[src/rtl/gate_op_pkg.sv]
// gate_op_pkg: shared definitions for the gate-op scheduler.
//   - 3-bit op codes for the bitwise gate unit (AND..NOT, plus one reserved code)
//   - self-test vector count and sweep FSM state encodings
//   - golden_bit(): reference truth table for one bit of a gate op. It is
//     written as truth-table constants so it does not share logic with
//     gate_eval_unit.
package gate_op_pkg;

  localparam logic [2:0] OP_AND  = 3'd0;
  localparam logic [2:0] OP_OR   = 3'd1;
  localparam logic [2:0] OP_NAND = 3'd2;
  localparam logic [2:0] OP_NOR  = 3'd3;
  localparam logic [2:0] OP_XOR  = 3'd4;
  localparam logic [2:0] OP_XNOR = 3'd5;
  localparam logic [2:0] OP_NOT  = 3'd6;
  localparam logic [2:0] OP_RSVD = 3'd7;

  // 7 ops x 4 operand-bit combinations
  localparam int SWEEP_VECTORS = 28;

  typedef enum logic [1:0] {
    S_IDLE = 2'd0,
    S_RUN  = 2'd1,
    S_DONE = 2'd2
  } sweep_state_t;

  // Truth table indexed by {a,b}: bit 3 = (1,1), bit 0 = (0,0).
  function automatic logic golden_bit(input logic [2:0] op, input logic a, input logic b);
    logic [3:0] tt;
    case (op)
      OP_AND:  tt = 4'b1000;
      OP_OR:   tt = 4'b1110;
      OP_NAND: tt = 4'b0111;
      OP_NOR:  tt = 4'b0001;
      OP_XOR:  tt = 4'b0110;
      OP_XNOR: tt = 4'b1001;
      OP_NOT:  tt = 4'b0011;
      default: tt = 4'b0000;
    endcase
    return tt[{a, b}];
  endfunction

endpackage

[src/rtl/gate_eval_unit.sv]
// gate_eval_unit: combinational bitwise gate evaluator.
// Ports:
//   op  in  3  op code (see gate_op_pkg)
//   a   in  W  operand a
//   b   in  W  operand b (ignored by NOT)
//   y   out W  result; 0 for the reserved op
//   err out 1  set when the reserved op code is used
module gate_eval_unit
  import gate_op_pkg::*;
#(
  parameter int W = 8
) (
  input  logic [2:0]   op,
  input  logic [W-1:0] a,
  input  logic [W-1:0] b,
  output logic [W-1:0] y,
  output logic         err
);

  // NOTE: every output gets a default before the case so no path leaves it
  // unassigned, which would otherwise infer a latch.
  always_comb begin
    y   = '0;
    err = 1'b0;
    case (op)
      OP_AND:  y = a & b;
      OP_OR:   y = a | b;
      OP_NAND: y = ~(a & b);
      OP_NOR:  y = ~(a | b);
      OP_XOR:  y = a ^ b;
      OP_XNOR: y = ~(a ^ b);
      OP_NOT:  y = ~a;
      default: err = 1'b1;
    endcase
  end

endmodule

[src/rtl/gate_op_scheduler.sv]
// gate_op_scheduler: shares one gate_eval_unit among NREQ requesters with
// round-robin arbitration and a single registered, id-tagged response.
// Optional self-test (macro GATE_OP_SCHED_SWEEP_EN) sweeps the full truth
// table of every op through the shared unit in otherwise idle cycles.
// Ports:
//   clk, rst                     clock, synchronous active-high reset
//   req_valid/req_ready [NREQ]   per-requester handshake (ready is one-hot or 0)
//   req_op [NREQ*3]              op code, requester i at [3i+2:3i]
//   req_a, req_b [NREQ*W]        operands, requester i at [W*i+W-1:W*i]
//   rsp_valid/rsp_ready          response handshake
//   rsp_id [IDW], rsp_y [W]      served requester and result
//   rsp_err                      reserved op code was used
//   sweep_start/busy/done/pass   self-test control and verdict (0 when disabled)
module gate_op_scheduler
  import gate_op_pkg::*;
#(
  parameter int  NREQ = 4,
  parameter int  W    = 8,
  localparam int IDW  = $clog2(NREQ)
) (
  input  logic              clk,
  input  logic              rst,
  input  logic [NREQ-1:0]   req_valid,
  output logic [NREQ-1:0]   req_ready,
  input  logic [NREQ*3-1:0] req_op,
  input  logic [NREQ*W-1:0] req_a,
  input  logic [NREQ*W-1:0] req_b,
  output logic              rsp_valid,
  input  logic              rsp_ready,
  output logic [IDW-1:0]    rsp_id,
  output logic [W-1:0]      rsp_y,
  output logic              rsp_err,
  input  logic              sweep_start,
  output logic              sweep_busy,
  output logic              sweep_done,
  output logic              sweep_pass
);

  logic [IDW-1:0] ptr;
  logic [IDW-1:0] grant;
  logic [IDW-1:0] scan_idx;
  logic           any_valid;
  logic           out_free;
  logic           transfer;

  logic [2:0]     eval_op;
  logic [W-1:0]   eval_a;
  logic [W-1:0]   eval_b;
  logic [W-1:0]   eval_y;
  logic           eval_err;

  // Round-robin grant: scan from the highest offset down so the lowest
  // offset from ptr that is valid wins.
  always_comb begin
    grant     = ptr;
    any_valid = 1'b0;
    scan_idx  = '0;
    for (int k = NREQ - 1; k >= 0; k--) begin
      scan_idx = IDW'((int'(ptr) + k) % NREQ);
      if (req_valid[scan_idx]) begin
        grant     = scan_idx;
        any_valid = 1'b1;
      end
    end
  end

  assign out_free = !rsp_valid || rsp_ready;
  assign transfer = any_valid && out_free;

  always_comb begin
    req_ready = '0;
    if (transfer) req_ready[grant] = 1'b1;
  end

`ifdef GATE_OP_SCHED_SWEEP_EN
  sweep_state_t state, state_next;
  logic [4:0]   vec_idx;
  logic         fail;
  logic         sweep_step;
  logic         sweep_last;
  logic         mismatch;
  logic [2:0]   sweep_op;
  logic         sweep_a;
  logic         sweep_b;

  // Vector index encodes {op[2:0], a, b}, so ops 0..6 cover indices 0..27.
  assign sweep_op   = vec_idx[4:2];
  assign sweep_a    = vec_idx[1];
  assign sweep_b    = vec_idx[0];
  // Requests always win the shared unit; the sweep only advances when idle.
  assign sweep_step = (state == S_RUN) && !any_valid;
  assign sweep_last = (vec_idx == 5'(SWEEP_VECTORS - 1));
  assign mismatch   = eval_err ||
                      (eval_y != {W{golden_bit(sweep_op, sweep_a, sweep_b)}});
`endif

  always_comb begin
    eval_op = req_op[3*int'(grant) +: 3];
    eval_a  = req_a[W*int'(grant) +: W];
    eval_b  = req_b[W*int'(grant) +: W];
`ifdef GATE_OP_SCHED_SWEEP_EN
    if (!any_valid) begin
      eval_op = sweep_op;
      eval_a  = {W{sweep_a}};
      eval_b  = {W{sweep_b}};
    end
`endif
  end

  gate_eval_unit #(.W(W)) u_eval (
    .op  (eval_op),
    .a   (eval_a),
    .b   (eval_b),
    .y   (eval_y),
    .err (eval_err)
  );

  // NOTE: sequential state uses non-blocking assignments so every register
  // samples pre-edge values regardless of statement order.
  always_ff @(posedge clk) begin
    if (rst) begin
      rsp_valid <= 1'b0;
      rsp_y     <= '0;
      rsp_id    <= '0;
      rsp_err   <= 1'b0;
      ptr       <= '0;
    end else if (transfer) begin
      rsp_valid <= 1'b1;
      rsp_y     <= eval_y;
      rsp_id    <= grant;
      rsp_err   <= eval_err;
      ptr       <= (grant == IDW'(NREQ - 1)) ? '0 : grant + 1'b1;
    end else if (rsp_ready) begin
      rsp_valid <= 1'b0;
    end
  end

`ifdef GATE_OP_SCHED_SWEEP_EN
  always_ff @(posedge clk) begin
    if (rst) state <= S_IDLE;
    else     state <= state_next;
  end

  always_comb begin
    state_next = state;
    sweep_busy = 1'b0;
    sweep_done = 1'b0;
    case (state)
      S_IDLE: if (sweep_start) state_next = S_RUN;
      S_RUN: begin
        sweep_busy = 1'b1;
        if (sweep_step && sweep_last) state_next = S_DONE;
      end
      S_DONE: begin
        sweep_done = 1'b1;
        state_next = S_IDLE;
      end
      default: state_next = S_IDLE;
    endcase
  end

  // The verdict is written on the last vector so it is already valid
  // during the sweep_done pulse.
  always_ff @(posedge clk) begin
    if (rst) begin
      vec_idx    <= '0;
      fail       <= 1'b0;
      sweep_pass <= 1'b0;
    end else if (state == S_IDLE && sweep_start) begin
      vec_idx    <= '0;
      fail       <= 1'b0;
      sweep_pass <= 1'b0;
    end else if (sweep_step) begin
      vec_idx <= vec_idx + 5'd1;
      if (mismatch) fail <= 1'b1;
      if (sweep_last) sweep_pass <= !(fail || mismatch);
    end
  end
`else
  logic sweep_start_unused;
  assign sweep_start_unused = sweep_start;
  assign sweep_busy         = 1'b0;
  assign sweep_done         = 1'b0;
  assign sweep_pass         = 1'b0;
`endif

endmodule

[config.mk]
export PLATFORM = asap7
export DESIGN_NAME = gate_op_scheduler
export DESIGN_NICKNAME = d
export VERILOG_FILES = /design/src/rtl/gate_op_pkg.sv /design/src/rtl/gate_eval_unit.sv /design/src/rtl/gate_op_scheduler.sv
export SDC_FILE = /design/constraint.sdc
export NUM_CORES = 1
export LEC_CHECK = 0
export BUFFER_PORTS_ARGS = -buffer_cell BUFx2_ASAP7_75t_R
export CORE_ASPECT_RATIO = 0.5
export CORE_UTILIZATION = 55
export CORNER = TC
export DETAILED_ROUTE_END_ITERATION = 10
export GPL_TIMING_DRIVEN = 0
export PLACE_DENSITY_LB_ADDON = 0.2
export SLEW_MARGIN = 20
export SYNTH_ARGS = -nofsm -noshare
export SYNTH_HDL_FRONTEND = slang
export SYNTH_SLANG_ARGS = --single-unit
export TNS_END_PERCENT = 30
[constraint.sdc]
# times in ps, capacitances in fF
create_clock -name clk -period 1035 [get_ports clk]
set_clock_uncertainty 10 [all_clocks]
set_input_delay 51.75 -clock clk [delete_from_list [all_inputs] [get_ports clk]]
set_output_delay 51.75 -clock clk [all_outputs]
set_load 2 [all_outputs]
# Word level (Yosys, flattened, before mapping)

Index checks and enable logic that the tools add are counted.

Word-level logic and storage cells: 64
Input bits: 84
Output and inout bits: 19
Flip-flop bits (word level): 14

Reduce and logical (&&, ||, !) cells: 7
Shift operators: 3
Mux-type cells: 24
Magnitude comparators: 6
Bitwise gates (word level): 7
Eq/ne operators: 7
Multiply operators: 1
$add $sub $neg: 4

Operators by type and width:

| cell                  | count |
|---|---|
| $shiftx A32 B6 Y8     | 2 |
| $pmux W8 S7           | 1 |
| $not A8 Y8            | 4 |
| $lt A2 B3 Y1 const B  | 5 |
| $mux W1               | 12 |
| $shiftx A12 B5 Y3     | 1 |
| $mux W2               | 5 |
| $eq A3 B3 Y1 const B  | 3 |
| $and A8 B8 Y8         | 1 |
| $bmux W1 S2           | 4 |
| $or A8 B8 Y8          | 1 |
| $xor A8 B8 Y8         | 1 |
| $reduce_or A7 Y1      | 1 |
| $eq A3 B2 Y1 const B  | 2 |
| $add A2 B1 Y2 const B | 2 |
| $add A2 B2 Y2 const B | 2 |
| $mul A2 B2 Y4 const A | 1 |
| $mux W4               | 1 |
| $eq A3 B1 Y1 const B  | 1 |
| $logic_not A3 Y1      | 1 |
| $demux W1 S2          | 1 |
| $eq A2 B2 Y1 const B  | 1 |
| $ge A2 B1 Y1 const B  | 1 |
| $logic_and A1 B1 Y1   | 2 |
| other kinds (3)       | 3 |

# Depth between registers and ports, before layout

Word-level depth: 12
Gate-level depth with buffers: 11
Gate-level depth less buffers: 8

# Cells and area by module

Synthesis repeated with hierarchy kept, for this count alone.

Cells, all modules: 304
Area total of the unflattened synthesis: 35.094 um^2

Modules (own cells, without submodules):

| module            | seq. area each (um^2) | cells each | instances | area an instance (um^2) |
|---|---|---|---|---|
| gate_op_scheduler | 4.082                 | 206        | 1         | 24.684 |
| gate_eval_unit    | 0.000                 | 98         | 1         | 10.410 |

# Least setup slack after synthesis

OpenSTA, ideal clock, no wires.

Path kind: register to register
From: reg ptr[0]
To: reg rsp_y[0]
Required time: 1005.3 ps
Setup slack: 655.3 ps
Buffers on the path: 2
Library setup time: 19.7 ps
Cell stages (with the launch flop): 11
Arrival time: 349.9 ps
Clock period less this slack: 379.7 ps
Cells stage by stage: DFFHQNx1 > AO21x1 > AO221x2 > BUFx6f > AND3x1 > AO221x1 > OAI21x1 > BUFx4f > AND3x2 > AO21x1 > OA31x2

Longest elaborated chain between the ends: 11
Elaborated cells on any way between the ends: 39
Classes of those cells: add/sub: 3; mul: 1; eq/ne: 6; shift: 3; mux: 17; bitwise: 7; reduce/logical: 2

Ends and longest elaborated chain:

| item                                      | line                     | text |
|---|---|---|
| from (decl)                               | gate_op_scheduler.sv:39  | `logic [IDW-1:0] ptr;` |
| from (signal assigned)                    | gate_op_scheduler.sv:132 | `ptr <= (grant == IDW'(NREQ - 1)) ? '0 : grant + 1'b1;` |
| $add A2 B2 Y2                             | gate_op_scheduler.sv:59  | `scan_idx = IDW'((int'(ptr) + k) % NREQ);` |
| $bmux W1 S2                               | gate_op_scheduler.sv:60  | `if (req_valid[scan_idx]) begin` |
| $mux W1 (implied by the code)             | gate_op_scheduler.sv:60  |  |
| $mux W2 (4 in series)                     | gate_op_scheduler.sv:60  |  |
| $mul A2 B2 Y4 (tied with other cells)     | gate_op_scheduler.sv:98  | `eval_op = req_op[3*int'(grant) +: 3];` |
| $shiftx A12 B5 Y3 (tied with other cells) | gate_op_scheduler.sv:98  |  |
| $eq A3 B3 Y1 (tied with other cells)      | gate_eval_unit.sv:25     | `case (op)` |
| $pmux W8 S7                               | gate_eval_unit.sv:25     |  |
| to (signal assigned)                      | gate_op_scheduler.sv:129 | `rsp_y <= eval_y;` |
| to (decl)                                 | gate_op_scheduler.sv:31  | `output logic [W-1:0] rsp_y,` |

Several ways; a longest one is shown, not always the timed one. The select of a mux whose other input is x is not followed.
A chain may end at the register's enable or synchronous reset.

# Worst setup path after layout

From: reg ptr[0]
To: reg rsp_y[2]

The elaborated chain is that of the path after synthesis.

==> impl_metrics.tcl <==
set metrics [dict create \
    status "complete, no violations" \
    start_kind "flip-flop" \
    io_pins 103 \
    setup_viol 0 \
    dpl_cell_area_sq_um 41.7 \
    drive_above_1_share_pct 52.2 \
    maxSlewViolCount 0 \
    synth_top_area_cell "DFFHQNx1" \
    antenna_left 0 \
    ys_async_sr_fraction_pct 0 \
    ys_ff_latch 14 \
    place_congestion 0.545 \
    rows 20 \
    cts-resized-gates 0 \
    ys_seq_area_share_pct 12.3 \
    place.port_buffers 98 \
    critPathMaxFanout 10 \
    yosys-top-cells-area "DFFHQNx1 (12%), AND3x1 (9.7%), AO221x1 (8.8%)" \
    fp.dieW_um 13.0 \
    syn_inst 298 \
    die_h_um 7.50 \
    ys_warn_count 1 \
    wl_m2_um 317 \
    grt_pass1_vias 3299 \
    coreArea_sq_um 59.2 \
    cts_buffers 3 \
    grt_overflow 0 \
    cts-root-buf "BUFx4" \
    max_slew_margin_pct 69.5 \
    timing.final.ws_setup_ps 620 \
    cts_hold_buf 0 \
    grt_max_degree 11 \
    routed_wl_um 905 \
    clockBufferDepth 2 \
    path_class "reg -> reg" \
    crit_required_ps 1064 \
    irDropWorstVdd_mv 2.38 \
    rsz0062_at_grt "false" \
    initial_core_util_pct 56.2 \
    post-cts-setup-buffer-count 0 \
    dpl.hpwl_um 767 \
    htreeDepth 1 \
    period_needed_ps 415 \
    leakagePower_nw 33.3 \
    area_growth_syn_to_layout_pct 26.5 \
    first_iter_violations 139 \
    power.density_mw_per_mm2 3810 \
    fin_total_pwr_uw 160 \
    cp-end-kind "flip-flop" \
    num_antenna_cells 0 \
    tightest_slew_ps 97.7 \
    dp_worst_setup_slack_ps 624 \
    synthFlopType "DFFHQNx1" \
    arrival_ps 444 \
    viasPerCell 7.59 \
    dieArea_sq_um 97.5 \
    fin_setup_tns_ps 0 \
    clk_pin_slew_worst_paths_ps 19 \
    drc 0 \
    hold_path_class "in -> reg" \
    fin_nets 487 \
    cts_sinks 14 \
    synth_area_sq_um 33.3 \
    synth_top_area_share_pct 12.3 \
    design_area_sq_um 42.1 \
    synth_cell_types 32 \
    drv_cap 0 \
    regToRegSetupSlack_ps 620 \
    wl_m4_um 152 \
    max_clock_freq_ghz 2.41 \
    grt_pass1_wl_mm 1.47 \
    syn_avg_cell_area_sq_um 0.112 \
    cts_tree "built" \
    fin_crit_sh_pct 40.1 \
    firstDrtPassIters 4 \
    track_usage_pct 11.4 \
    final_hold_viol_count 0 \
    routedWlPerCell_um 2.05 \
    insertion_delay_ps 50 \
    wl_m3_um 376 \
    fillCellCount 345 \
    vias 3355 \
]
-- flip-flops by register name (all words and copies together) (netlist names) --
register,cells
ptr,2
rsp_err,1
rsp_id,2
rsp_valid,1
rsp_y,8
-- critical path, stage by stage (launching register included) --
cell and delay [ps]:
DFFHQNx1 79, AO21x1 38, AO221x2 47, BUFx6f 26, AND3x1 18, AO221x1 34
OAI21x1 19, BUFx4f 33, AND3x2 42, AO21x1 24, OA31x2 27
-- cell type report --
class	instances	area (sq um)	area share, %
Clock buffer	4	0.423	1.00
Multi-Input combinational cell	233	25.5	60.6
Inverter	17	0.744	1.77
Tap cell	40	1.17	2.77
Timing Repair Buffer	98	7.14	17.0
Sequential cell	14	4.08	9.70
Buffer	33	2.90	6.89
Tie cell	3	0.131	0.312
-- placed cells by master, fill, tap and decap left out, types with 8 or more instances in the layout --
cell type	instances
AND2x2	8
AND3x1	37
AO21x1	30
AO221x1	20
AO32x1	8
AOI21x1	10
BUFx2	117
BUFx3	8
DFFHQNx1	14
INVx1	17
NOR2x1	22
OA211x2	11
OA21x2	28
OA31x2	8
OAI21x1	10
OR4x1	9
XNOR2x2	9
-- cell usage after synthesis, types with 3 or more instances --
| cell type | n |
|---|---|
| OA31x2 | 8 |
| AO221x1 | 20 |
| OR4x1 | 9 |
| AND2x2 | 8 |
| DFFHQNx1 | 14 |
| AO32x1 | 8 |
| BUFx3 | 8 |
| OA21x2 | 28 |
| OR3x1 | 4 |
| OR2x2 | 4 |
| AOI21x1 | 10 |
| AO21x1 | 30 |
| OA211x2 | 11 |
| NAND2x1 | 3 |
| AND3x1 | 37 |
| BUFx2 | 19 |
| OAI21x1 | 10 |
| BUFx6f | 4 |
| NOR2x1 | 22 |
| XNOR2x2 | 9 |
| INVx1 | 17 |
-- report_power, final --
group	total, mW	switching (mW)	leakage, nW	internal [mW]
clock	0.0124	0.00543	0.495	0.00699
sequential	0.0235	0.00154	3.18	0.0220
combinational	0.125	0.0618	29.6	0.0627
total	0.160	0.0688	33.3	0.0916
-- through the flow --
step / util [%] / hold WS, ps / cells
after CTS: 71.1 / 5.94 / 442
after detailed placement: 70.4 / 61.2 / 438
after global routing: 71.1 / 5.74 / 442
final: 71.1 / 6.14 / 442
after floorplan: - / 38.9 / 300
after global placement: 70.4 / 59.8 / 438
-- layer usage --
metal	vias up	track usage, %	share of wire (%)
M7	-	0	0
M6	0	0	0
M5	0	4.82	6.5
M4	59	4.87	17
M3	325	19.7	42
M2	1649	27.1	35
M1	1322	-	-
-- logic make-up (layout without fill, tap and decap cells) --
group | after synthesis | in the layout | synth area share [%]
other cells | 1 | 3 | 0.131
flops | 14 | 14 | 12.3
buf+inv | 50 | 152 | 11.0
simple gates | 94 | 94 | 25.9
compound gates | 130 | 130 | 46.4
xor+xnor | 9 | 9 | 4.34
-- path summary, 6_finish.rpt --
check | from | endpoint | depth (start not counted)
max reg2reg | ptr[0] | rsp_y[2] | 10
max | ptr[0] | rsp_y[2] | 10
min reg2reg | rsp_err | rsp_err | 2
min | rst | rsp_err | 2
Power figures use the tool's default switching activity.
